===== config.mk =====
export PLATFORM = asap7
export DESIGN_NAME = parity_checker_stream
export DESIGN_NICKNAME = d
export VERILOG_FILES = /design/src/rtl/parity_checker_stream.sv
export SDC_FILE = /design/constraint.sdc
export NUM_CORES = 1
export LEC_CHECK = 0
export ABC_CLOCK_PERIOD_IN_PS = 390
export BUFFER_PORTS_ARGS = -buffer_cell BUFx4_ASAP7_75t_R
export CAP_MARGIN = 20
export CORE_ASPECT_RATIO = 0.7
export CORE_UTILIZATION = 34
export CORNER = WC
export DETAILED_ROUTE_END_ITERATION = 6
export GPL_ROUTABILITY_DRIVEN = 0
export MAX_ROUTING_LAYER = M5
export SETUP_SLACK_MARGIN = 15.0
export SLEW_MARGIN = 20
export SYNTH_ARGS = -nofsm -noshare
export SYNTH_HDL_FRONTEND = slang
export SYNTH_SLANG_ARGS = --single-unit

===== constraint.sdc =====
# times in ps, capacitances in fF
create_clock -name clk -period 390 [get_ports clk]
set_clock_uncertainty 5 [all_clocks]
set_input_delay 78 -clock clk [delete_from_list [all_inputs] [get_ports clk]]
set_output_delay 78 -clock clk [all_outputs]
set_load 0.5 [all_outputs]

===== src/rtl/parity_checker_stream.sv =====
// parity_checker_stream: one-deep registered stream stage that checks the parity of each beat
//    and keeps error statistics.
//
//    Ports:
//       clk, rst      rising-edge clock, synchronous active-high reset
//       mode          parity mode for the beat being accepted (0 = even, 1 = odd)
//       in_valid/in_ready/in_data/in_parity   upstream handshake, data word and its parity bit
//       out_valid/out_ready/out_data/out_err  downstream handshake, registered data and error flag
//       clr           zeroes err_cnt, beat_cnt and err_sticky (data path untouched)
//       err_cnt       saturating count of accepted beats with a parity error
//       beat_cnt      wrapping count of accepted beats
//       err_sticky    set by any error, held until clr or rst
module parity_checker_stream #(
   parameter int DATA_W = 8,
   parameter int CNT_W  = 8
) (
   input  logic              clk,
   input  logic              rst,
   input  logic              mode,
   input  logic              in_valid,
   output logic              in_ready,
   input  logic [DATA_W-1:0] in_data,
   input  logic              in_parity,
   output logic              out_valid,
   input  logic              out_ready,
   output logic [DATA_W-1:0] out_data,
   output logic              out_err,
   input  logic              clr,
   output logic [CNT_W-1:0]  err_cnt,
   output logic [CNT_W-1:0]  beat_cnt,
   output logic              err_sticky
);
   logic              valid_q, valid_d;
   logic [DATA_W-1:0] data_q, data_d;
   logic              err_q, err_d;
   logic [CNT_W-1:0]  err_cnt_q, err_cnt_d, beat_cnt_q, beat_cnt_d;
   logic              sticky_q, sticky_d;
   logic              accept, e;
   logic [CNT_W-1:0]  err_base, beat_base;
   // The slot frees up in the same cycle it is drained, so full throughput has no bubble.
   assign in_ready = ~valid_q | out_ready;
   assign accept   = in_valid & in_ready;
   assign e        = ^in_data ^ in_parity ^ mode;
   // clr zeroes the counters first; a beat accepted in the same cycle is counted on top.
   assign err_base  = clr ? '0 : err_cnt_q;
   assign beat_base = clr ? '0 : beat_cnt_q;
   always_comb begin
      valid_d    = accept ? 1'b1 : (out_ready ? 1'b0 : valid_q);
      data_d     = accept ? in_data : data_q;
      err_d      = accept ? e : err_q;
      beat_cnt_d = beat_base + CNT_W'(accept);
      err_cnt_d  = (accept & e & ~&err_base) ? err_base + CNT_W'(1) : err_base;
      sticky_d   = (sticky_q & ~clr) | (accept & e);
   end
   always_ff @(posedge clk) begin
      if (rst) begin
         valid_q    <= 1'b0;
         data_q     <= '0;
         err_q      <= 1'b0;
         err_cnt_q  <= '0;
         beat_cnt_q <= '0;
         sticky_q   <= 1'b0;
      end else begin
         valid_q    <= valid_d;
         data_q     <= data_d;
         err_q      <= err_d;
         err_cnt_q  <= err_cnt_d;
         beat_cnt_q <= beat_cnt_d;
         sticky_q   <= sticky_d;
      end
   end
   assign out_valid  = valid_q;
   assign out_data   = data_q;
   assign out_err    = err_q;
   assign err_cnt    = err_cnt_q;
   assign beat_cnt   = beat_cnt_q;
   assign err_sticky = sticky_q;
endmodule


; ---- Yosys cells after proc, flatten, opt, wreduce, memory -nomap -nowiden
; Index checks and enable logic that the tools add are counted.
[totals]
regBits = 27
input_bits = 15
output_inout_bits = 28
word_cells = 27
[classes]
add_sub_neg = 2
n_mux = 5
n_bitwise = 10
reduce_logical = 4
[op_table]
columns = cell, count
row1 = 2-to-1 mux 8 bit, 3
row2 = adder 8 x 1 -> 8 bit, 1
row3 = "adder 8 x 1 -> 8 bit, second input constant", 1
row4 = AND reduction 8 bit, 1
row5 = XOR reduction 8 bit, 1
row6 = bitwise AND 1 bit, 4
row7 = 2-to-1 mux 1 bit, 2
row8 = NOT 1 bit, 2
row9 = OR 1 bit, 2
row10 = nonzero test 2 bit, 1
row11 = XOR 1 bit, 2
row12 = logical NOT 1 bit, 1

; ---- Depth between registers and ports, before layout
; Gate-level depths: netlist (run 1).
[depth]
depth_word = 6
ltp_mapped = 8

; ---- Worst setup path after synthesis (run 1)
; Ideal clock, no wire load.
[synth_path]
path_kind = flip-flop to flip-flop
startpoint = reg valid_q (netlist: out_valid)
endpoint = reg beat_cnt_q[7] (netlist: beat_cnt[7])
setup_time_ps = 29.1
arrival_ps = 376.3
required_time_ps = 355.9
slack_ps = -20.5
stages_incl_launch_ff = 7
cell_sequence = DFFHQNx1 -> OAI21x1 -> OR5x1 -> OR3x1 -> OR2x2 -> OAI21x1 -> AND3x2
[synth_between]
elab_chain_cells = 4
[synth_rtl]
columns = item, line
row1 = from (decl), 33  ; logic valid_q, valid_d;
row2 = from (signal assigned), 64  ; valid_q <= valid_d;
row3 = NOT 1 bit, 41  ; assign in_ready = ~valid_q | out_ready;
row4 = OR 1 bit, 41
row5 = bitwise AND 1 bit, 42  ; assign accept = in_valid & in_ready;
row6 = adder 8 x 1 -> 8 bit, 51  ; beat_cnt_d = beat_base + CNT_W'(accept);
row7 = to (signal assigned), 68  ; beat_cnt_q <= beat_cnt_d;
row8 = to (decl), 36  ; logic [CNT_W-1:0] err_cnt_q, err_cnt_d, beat_cnt_q, beat_cnt_d;
; Every way passes these cells.
; A chain may end at the register's enable or synchronous reset.

; ---- Worst setup path after layout (run 1)
[layout_path]
startpoint = reg valid_q (netlist: out_valid)
endpoint = reg err_cnt_q[5] (netlist: err_cnt[5])
[layout_between]
elab_chain_cells = 6
[layout_rtl]
columns = item, line
row1 = NOT 1 bit, 41
row2 = OR 1 bit, 41
row3 = bitwise AND 1 bit, 42
row4 = bitwise AND 1 bit (2 in series), 52  ; err_cnt_d = (accept & e & ~&err_base) ? err_base + CNT_W'(1) : err_base;
row5 = 2-to-1 mux 8 bit, 52
row6 = to (signal assigned), 67  ; err_cnt_q <= err_cnt_d;
row7 = to (decl), 36
; Every way passes these cells.

==> reports/qor.csv, run 1 <==
metric;value;unit
status;finished, final reports clean;
worstMarginPinSlew;73.4;ps
powerDensity;5500;nW/um^2
rsz0062_at_grt;true;
setup_ws;2.78;ps
whs_endpoint;out_valid;
path_clk_slew;73;ps
synth-seq-cells;27;
area_growth;35.1;%
cts_sinks;27;
path_cells;OAI21x1 > BUFx3 > OR4x1 > INVx1 > AND3x1 > AND4x1 > AO21x1;
final_common_cell;BUFx4;
synthCells;180;
cts_buffer_depth;2;
wirelength;424;um
peakVddDrop;2350;uV
dp.cells;277;
critPathLaunchType;register;
ys_warn_count;1;
worst_setup_path_end_kind;register;
switchingPower;0.0407;mW
r2r-end;err_cnt[5];
setup_viol;0;
ys_types;26;
reg2reg_from;out_valid;
p_sw_share;25.3;%
clkPwrFrac;28.7;%
track_usage;6.87;%
seq_power_share;43.3;%
die_w;11.5;um
final_cell_mix;BUFx4 (41), INVx1 (33), BUFx2 (28);
port_buffers;42;
worst_path_max_delay_cell;DFFHQNx1;
drv_cap;0;
cp_num_buf_inv;2;
die_area;100;um^2
drcViolationCount;0;
clkLatencyLatePin;78;ps
tns;0;ps
drtIter0Drc;41;
nets;257;
seq_area;7.87;um^2
worstHoldPathType;input pin to register;
coreArea;61.6;um^2
stdcell_count;289;
intPower;0.120;mW
row_count;24;
layout-drive-gt1-share;49.8;%
combinationalPowerShare;28.0;%
pre_cts_ws;-46.4;ps
crit_type;register to register;
grt_pass1_wl;689;um
htreeDepth;1;
crit_family;simple AND/OR/NAND/NOR gates;
die_h;8.68;um
grt_pass1_vias;1513;
place_hpwl;340;um
ant_nets;0;
antenna_cells;0;
r2r_slack;3;ps
post-route-util;47.5;%
tritoncts;done;
crit_fanout;3;
crit_required;443;ps
finalCritPeriodShare;99.3;%
yosysTopAreaCell;DFFHQNx1;
p_leak;425;nW
hold_path.startpoint;rst;
synth_top_cell_area_share;36.3;%
timing.slew.headroom;77.1;%
multi_input_area;10.9;um^2
fmax;2580;MHz
drv_slew;0;
cpPeakStageDelay;100;ps
min_period;387;ps
crit_arrival;440;ps
wire_per_inst;1.47;um
r2r_cells;7;
vias_per_cell;5.62;
synth_area_leaders;DFFHQNx1 (36%), INVx1 (6.7%), BUFx2 (6.1%);
grt-ovfl-total;0;
drt_pass1_iterations;4;
cts_root_buf;BUFx2;
grt_max_degree;17;
synth-seq-area-share;36.3;%
start_util;35.2;%
fillers;339;
syn_avg_cell_area;0.120;um^2
syn-num-nets;195;
hold_viol;0;
cts_buffers;3;
syn-cell-area;21.7;um^2
holdPathStages;2;
io_pins;43;
num_vias;1624;
power groups by stage:
stage               clock network [mW]  logic, mW  registers (mW)
floorplan                            0     0.0308          0.0731
global placement                     0     0.0440          0.0727
finish                          0.0462     0.0450          0.0698
CTS                             0.0474     0.0450          0.0698
global route                    0.0494     0.0471          0.0701
detailed placement                   0     0.0441          0.0727
cells in the mapped netlist:
cell and count:
OAI21x1 5, AOI21x1 3, OR5x1 4, DFFHQNx1 27, AO21x1 6, OR4x1 5, OA21x2 2, XNOR2x1 3
AND5x1 1, OA31x2 1, XNOR2x2 7, NOR2x1 6, XOR2x2 2, AND2x2 4, OA211x2 10, BUFx2 18
NAND2x1 7, AND4x1 3, OR2x2 12, AO31x2 1, INVx1 33, AO32x1 1, AND3x1 8, BUFx6f 1
AND3x2 1, OR3x1 9
state kept, by name (all words and copies together), names as in the netlist:
register    cells
out_data        8
beat_cnt        8
out_valid       1
err_sticky      1
err_cnt         8
out_err         1
layer usage:
layer | global-route usage, % | vias up | wire length (um)
M7 | - | - | 0
M6 | - | 0 | 0
M5 | 2.73 | 0 | 29
M4 | 1.70 | 31 | 34
M3 | 8.37 | 99 | 167
M2 | 13.4 | 797 | 192
M1 | - | 697 | -
logic make-up after synthesis:
group                  after synthesis  share of synthesized area [%]
AND/OR/NAND/NOR                     60                           25.5
buffers and inverters               52                           13.4
XOR/XNOR                            12                           9.08
AO/OA/AOI/OAI                       29                           15.7
flip-flops                          27                           36.3
per-stage QoR:
stage | power (mW) | hold slack [ps] | area, um^2
floorplan | 0.104 | 80.5 | 21.7
global placement | 0.117 | 96.5 | 27.9
detailed placement | 0.117 | 98.1 | 27.9
CTS | 0.162 | 11.1 | 28.8
global route | 0.166 | 7.16 | 29.3
finish | 0.161 | 15.4 | 29.3
final cells by class:
cell class              instances  area share [%]
multi-input cells             101            37.2
inverters                      33            4.93
clock buffers                   4            2.24
flip-flops and latches         27            26.9
repair buffers                 76            23.9
well taps                      48            4.78
worst max-delay path by stage:
stage,depth (start not counted),from,end,slack (ps)
after global placement,7,in_data[5],err_cnt[3],-45
after CTS,7,out_valid,err_cnt[5],-2
after detailed placement,7,in_data[5],err_cnt[3],-46
after global routing,6,out_valid,beat_cnt[7],-11
after floorplan,6,out_valid,beat_cnt[7],-18
final,7,out_valid,err_cnt[5],3
what timing repair did:
| item | 4_1_cts | 5_1_grt |
|---|---|---|
| pin swaps | 9 | 8 |
| endpoints found under the setup margin | 8 | 11 |
| hold buffers | 0 | 0 |
| gates resized for setup | 1 | 5 |
| setup buffers | 3 | 5 |
Note: power is estimated with default switching activity, not from simulation.
==> inputs of run 2 (changes only) <==
--- a/config.mk
+++ b/config.mk
@@ -9,11 +9,14 @@
 export BUFFER_PORTS_ARGS = -buffer_cell BUFx4_ASAP7_75t_R
 export CAP_MARGIN = 20
 export CORE_ASPECT_RATIO = 0.7
+export CORE_MARGIN = 1.2
 export CORE_UTILIZATION = 34
 export CORNER = WC
+export CTS_BUF_LIST = BUFx16f_ASAP7_75t_R
 export DETAILED_ROUTE_END_ITERATION = 6
 export GPL_ROUTABILITY_DRIVEN = 0
 export MAX_ROUTING_LAYER = M5
+export RECOVER_POWER = 50
 export SETUP_SLACK_MARGIN = 15.0
 export SLEW_MARGIN = 20
 export SYNTH_ARGS = -nofsm -noshare
==> reports/qor.csv, run 2 (synthesis gave the netlist of run 1 again) <==
metric;value;unit;change
fillers;320;;-5.6%
die_area;108;um^2;+8.2%
clkLatencyLatePin;52;ps;-26 ps
worstMarginPinSlew;94.8;ps;+21.4 ps
drv_cap;0;;unchanged
crit_arrival;402;ps;-38 ps
place_hpwl;348;um;+2.3%
crit_type;register to register;;
pre_cts_ws;-51.2;ps;-4.74 ps
min_period;374;ps;-13.3 ps
cts_buffer_depth;2;;unchanged
rsz0062_at_grt;true;;
track_usage;6.83;%;-0.037 points
worstHoldPathType;input pin to register;;
cpPeakStageDelay;82;ps;-18 ps
final_common_cell;BUFx4;;
drtIter0Drc;43;;+4.9%
finalCritPeriodShare;95.9;%;-3.4 points
timing.slew.headroom;70.4;%;-6.7 points
ant_nets;0;;unchanged
start_util;35.4;%;+0.20 points
holdBufCountCts;0;;unchanged
nets;250;;-2.7%
crit_fanout;3;;unchanged
tritoncts;done;;
setup_viol;0;;unchanged
vias_per_cell;5.77;;+2.7%
post-route-util;48.4;%;+0.84 points
cts_sinks;27;;unchanged
path_clk_slew;18;ps;-56 ps
fmax;2670;MHz;+3.5%
htreeDepth;1;;unchanged
drt_pass1_iterations;3;;-1
status;finished, final reports clean;;
coreArea;61.2;um^2;-0.57%
critPathLaunchType;register;;
final_cell_mix;BUFx4 (38), INVx1 (33), DFFHQNx1 (27);;
drcViolationCount;0;;unchanged
grt_pass1_vias;1595;;+5.4%
wirelength;440;um;+3.8%
drv_slew;0;;unchanged
cts_root_buf;BUFx16f;;
worst_setup_path_end_kind;register;;
crit_required;418;ps;-25 ps
area_growth;36.7;%;
hold_viol;0;;unchanged
powerDensity;6670;nW/um^2;+21%
row_count;24;;unchanged
io_pins;43;;unchanged
peakVddDrop;2330;uV;-0.63%
wire_per_inst;1.56;um;+6.3%
port_buffers;42;;unchanged
power;0.198;mW;+23%
die_w;11.9;um;+3.5%
cts_setup_buffers;0;;-3
die_h;9.08;um;+4.6%
path_cells;OAI21x1 > BUFx3 > OR4x1 > INVx1 > AND3x1 > AND4x1 > AO21x1;;
grt_max_degree;18;;+1
grt_pass1_wl;713;um;+3.5%
grt-ovfl-total;0;;unchanged
setup_ws;16.1;ps;+13.3 ps
num_vias;1627;;+0.18%
antenna_cells;0;;unchanged
worst_path_max_delay_cell;DFFHQNx1;;
cts_buffers;3;;unchanged
p_leak;433;nW;+2.1%
layout-drive-gt1-share;48.3;%;-1.5 points
==> run 2: timing repair <==
action / CTS / global route
resized for setup: 4 / 4
pin swaps: 8 / 6
endpoints found under the setup margin: 5 / 4
==> run 2: layout make-up <==
cell class,count,area (um^2),area share [%]
sequential,27,7.87,26.6
timing repair buffer,69,6.72,22.7
clock buffer,4,1.28,4.33
inverter,33,1.44,4.87
multi-input combinational,101,10.9,36.8
tap,48,1.40,4.73
==> run 2: final timing paths <==
check	slack (ps)	cells after the start	from	end
setup / recovery	16	7	out_valid	err_cnt[5]
hold / removal	58	2	rst	out_valid
setup reg to reg	16	7	out_valid	err_cnt[5]
hold reg to reg	98	2	err_sticky	err_sticky
==> run 2: worst max-delay path, delay by kind of cell (launching register included) <==
kind            cells  cell delay (ps)
simple gates        3              164
flops               1               82
buf+inv             2               56
compound gates      2               48
==> run 2: stage by stage <==
step                area [um^2]  hold WS (ps)  TNS (ps)  std cells
floorplan                  21.7          80.5     -32.5        180
global placement           28.1          98.0      -392        278
detailed placement         28.1          97.5      -429        278
CTS                        29.4          56.9         0        282
global route               29.6          58.1         0        282
finish                     29.6          58.0         0        282
==> run 2: metal layers <==
| layer | track usage (%) | wire length [um] |
|---|---|---|
| M4 | 2.04 | 32 |
| M3 | 8.71 | 177 |
| M5 | 2.60 | 33 |
| M2 | 12.5 | 196 |
| M6 | - | 0 |
| M7 | - | 0 |
==> run 2: power breakdown <==
part	internal (mW)	switching, mW
Sequential	0.0694	0.00149
Clock	0.0553	0.0239
Combinational	0.0274	0.0197
==> inputs of run 3 (changes only) <==
--- a/config.mk
+++ b/config.mk
@@ -9,7 +9,7 @@
 export BUFFER_PORTS_ARGS = -buffer_cell BUFx4_ASAP7_75t_R
 export CAP_MARGIN = 20
 export CORE_ASPECT_RATIO = 0.7
-export CORE_MARGIN = 1.2
+export CORE_MARGIN = 2
 export CORE_UTILIZATION = 34
 export CORNER = WC
 export CTS_BUF_LIST = BUFx16f_ASAP7_75t_R
==> reports/qor.csv, run 3 (synthesis gave the netlist of run 1 again) <==
metric;value;unit;change
r2r_slack;19;ps;+3 ps
ant_nets;0;;unchanged
die_w;13.5;um;+13%
worst_setup_path_end_kind;register;;
drv_slew;0;;unchanged
area_growth;33.8;%;
cpPeakStageDelay;81;ps;about the same
die_area;145;um^2;+33%
htreeDepth;1;;unchanged
p_leak;419;nW;-3.4%
crit_type;register to register;;
drt_pass1_iterations;2;;-1
powerDensity;6170;nW/um^2;-7.5%
crit_fanout;3;;unchanged
drcViolationCount;0;;unchanged
num_vias;1634;;+0.43%
grt-ovfl-total;0;;unchanged
worstHoldPathType;input pin to register;;
wirelength;466;um;+5.9%
placed_cell_area;27.8;um^2;-1.0%
path_cells;OAI21x1 > BUFx3 > OR4x1 > INVx1 > BUFx2 > AND5x1 > AO21x1;;
pre_cts_ws;-45.4;ps;+5.76 ps
final_cell_mix;BUFx4 (38), INVx1 (34), DFFHQNx1 (27);;
crit_required;418;ps;about the same
row_count;24;;unchanged
rsz0062_at_grt;true;;
start_util;35.4;%;unchanged
grt_pass1_vias;1578;;-1.1%
setup_viol;0;;unchanged
place_hpwl;382;um;+9.8%
drv_cap;0;;unchanged
timing.slew.headroom;71.8;%;+1.4 points
crit_arrival;399;ps;-3 ps
peakVddDrop;2490;uV;+6.5%
coreArea;61.2;um^2;unchanged
fillers;328;;+2.5%
seq_area;7.87;um^2;unchanged
cts_buffers;3;;unchanged
min_period;371;ps;-2.65 ps
io_pins;43;;unchanged
antenna_cells;0;;unchanged
grt_max_degree;15;;-3
grt_pass1_wl;745;um;+4.5%
path_clk_slew;17;ps;about the same
critPathLaunchType;register;;
status;finished, final reports clean;;
cts_buffer_depth;2;;unchanged
final_common_cell;BUFx4;;
vias_per_cell;5.81;;+0.79%
cts_root_buf;BUFx16f;;
worst_path_max_delay_cell;DFFHQNx1;;
multi_input_area;10.9;um^2;unchanged
port_buffers;42;;unchanged
setup_ws;18.7;ps;+2.65 ps
finalCritPeriodShare;95.2;%;-0.68 points
tritoncts;done;;
wire_per_inst;1.66;um;+6.3%
die_h;10.7;um;+18%
layout-drive-gt1-share;47.6;%;-0.65 points
crit_family;simple AND/OR/NAND/NOR gates;;
clkLatencyLatePin;52;ps;about the same
hold_viol;0;;unchanged
track_usage;5.28;%;-1.5 points
drtIter0Drc;39;;-9.3%
worstMarginPinSlew;90.3;ps;-4.50 ps
fmax;2690;MHz;+0.71%
nets;249;;-0.40%
cp_num_buf_inv;3;;+1
fin_area;29.0;um^2;-2.1%
cts_sinks;27;;unchanged
-- run 3: cell types whose count changed in the layout (fill, tap and decap cells not counted) --
cell     delta
BUFx6f      -3
INVx1       +1
BUFx16f     -1
BUFx12f     -1
BUFx4f      +3
-- run 3: repair_timing --
action                                  in CTS  in global routing
setup buffers                                1                  1
hold buffers                                 0                  0
hold endpoints to repair                     0                  0
resized for setup                            4                  0
pin swaps                                    6                  1
endpoints found under the setup margin       3                  4
-- run 3: per-layer routing --
layer  vias to the layer above  wire, um  global-route usage (%)
M7                           -         0                       -
M6                           0         0                       -
M5                           0        36                    2.11
M4                          29        47                    2.18
M3                          95       185                    6.77
M2                         830       196                    9.04
M1                         680         -                       -
-- run 3: through the flow --
stage               std cells  util [%]  power [mW]  TNS (ps)  hold WS (ps)
finish                    281      47.3       0.179         0          57.0
global route              281      47.3       0.184         0          59.2
CTS                       280      47.2       0.180         0          56.4
detailed placement        275      45.4       0.116      -372          95.4
global placement          275      45.4       0.116      -349          95.8
floorplan                 180         -       0.104     -32.5          80.5
-- run 3: report_power, final --
part | switching [mW] | internal [mW] | leakage [nW]
combinational | 0.0185 | 0.0240 | 325
sequential | 0.00195 | 0.0694 | 71.7
clock | 0.0224 | 0.0421 | 21.6
-- run 3: cell type report --
class,instances,share of cell area (%)
clock inverter,1,0.151
sequential,27,27.2
tap,48,4.83
clock buffer,3,3.32
multi-input combinational,101,37.6
timing repair buffer,68,22.0
inverter,33,4.98
-- run 3: final timing paths --
check / endpoint / depth (start not counted) / from
min reg2reg: err_sticky / 2 / err_sticky
max: err_cnt[2] / 7 / out_valid
max reg2reg: err_cnt[2] / 7 / out_valid
min: beat_cnt[0] / 2 / rst
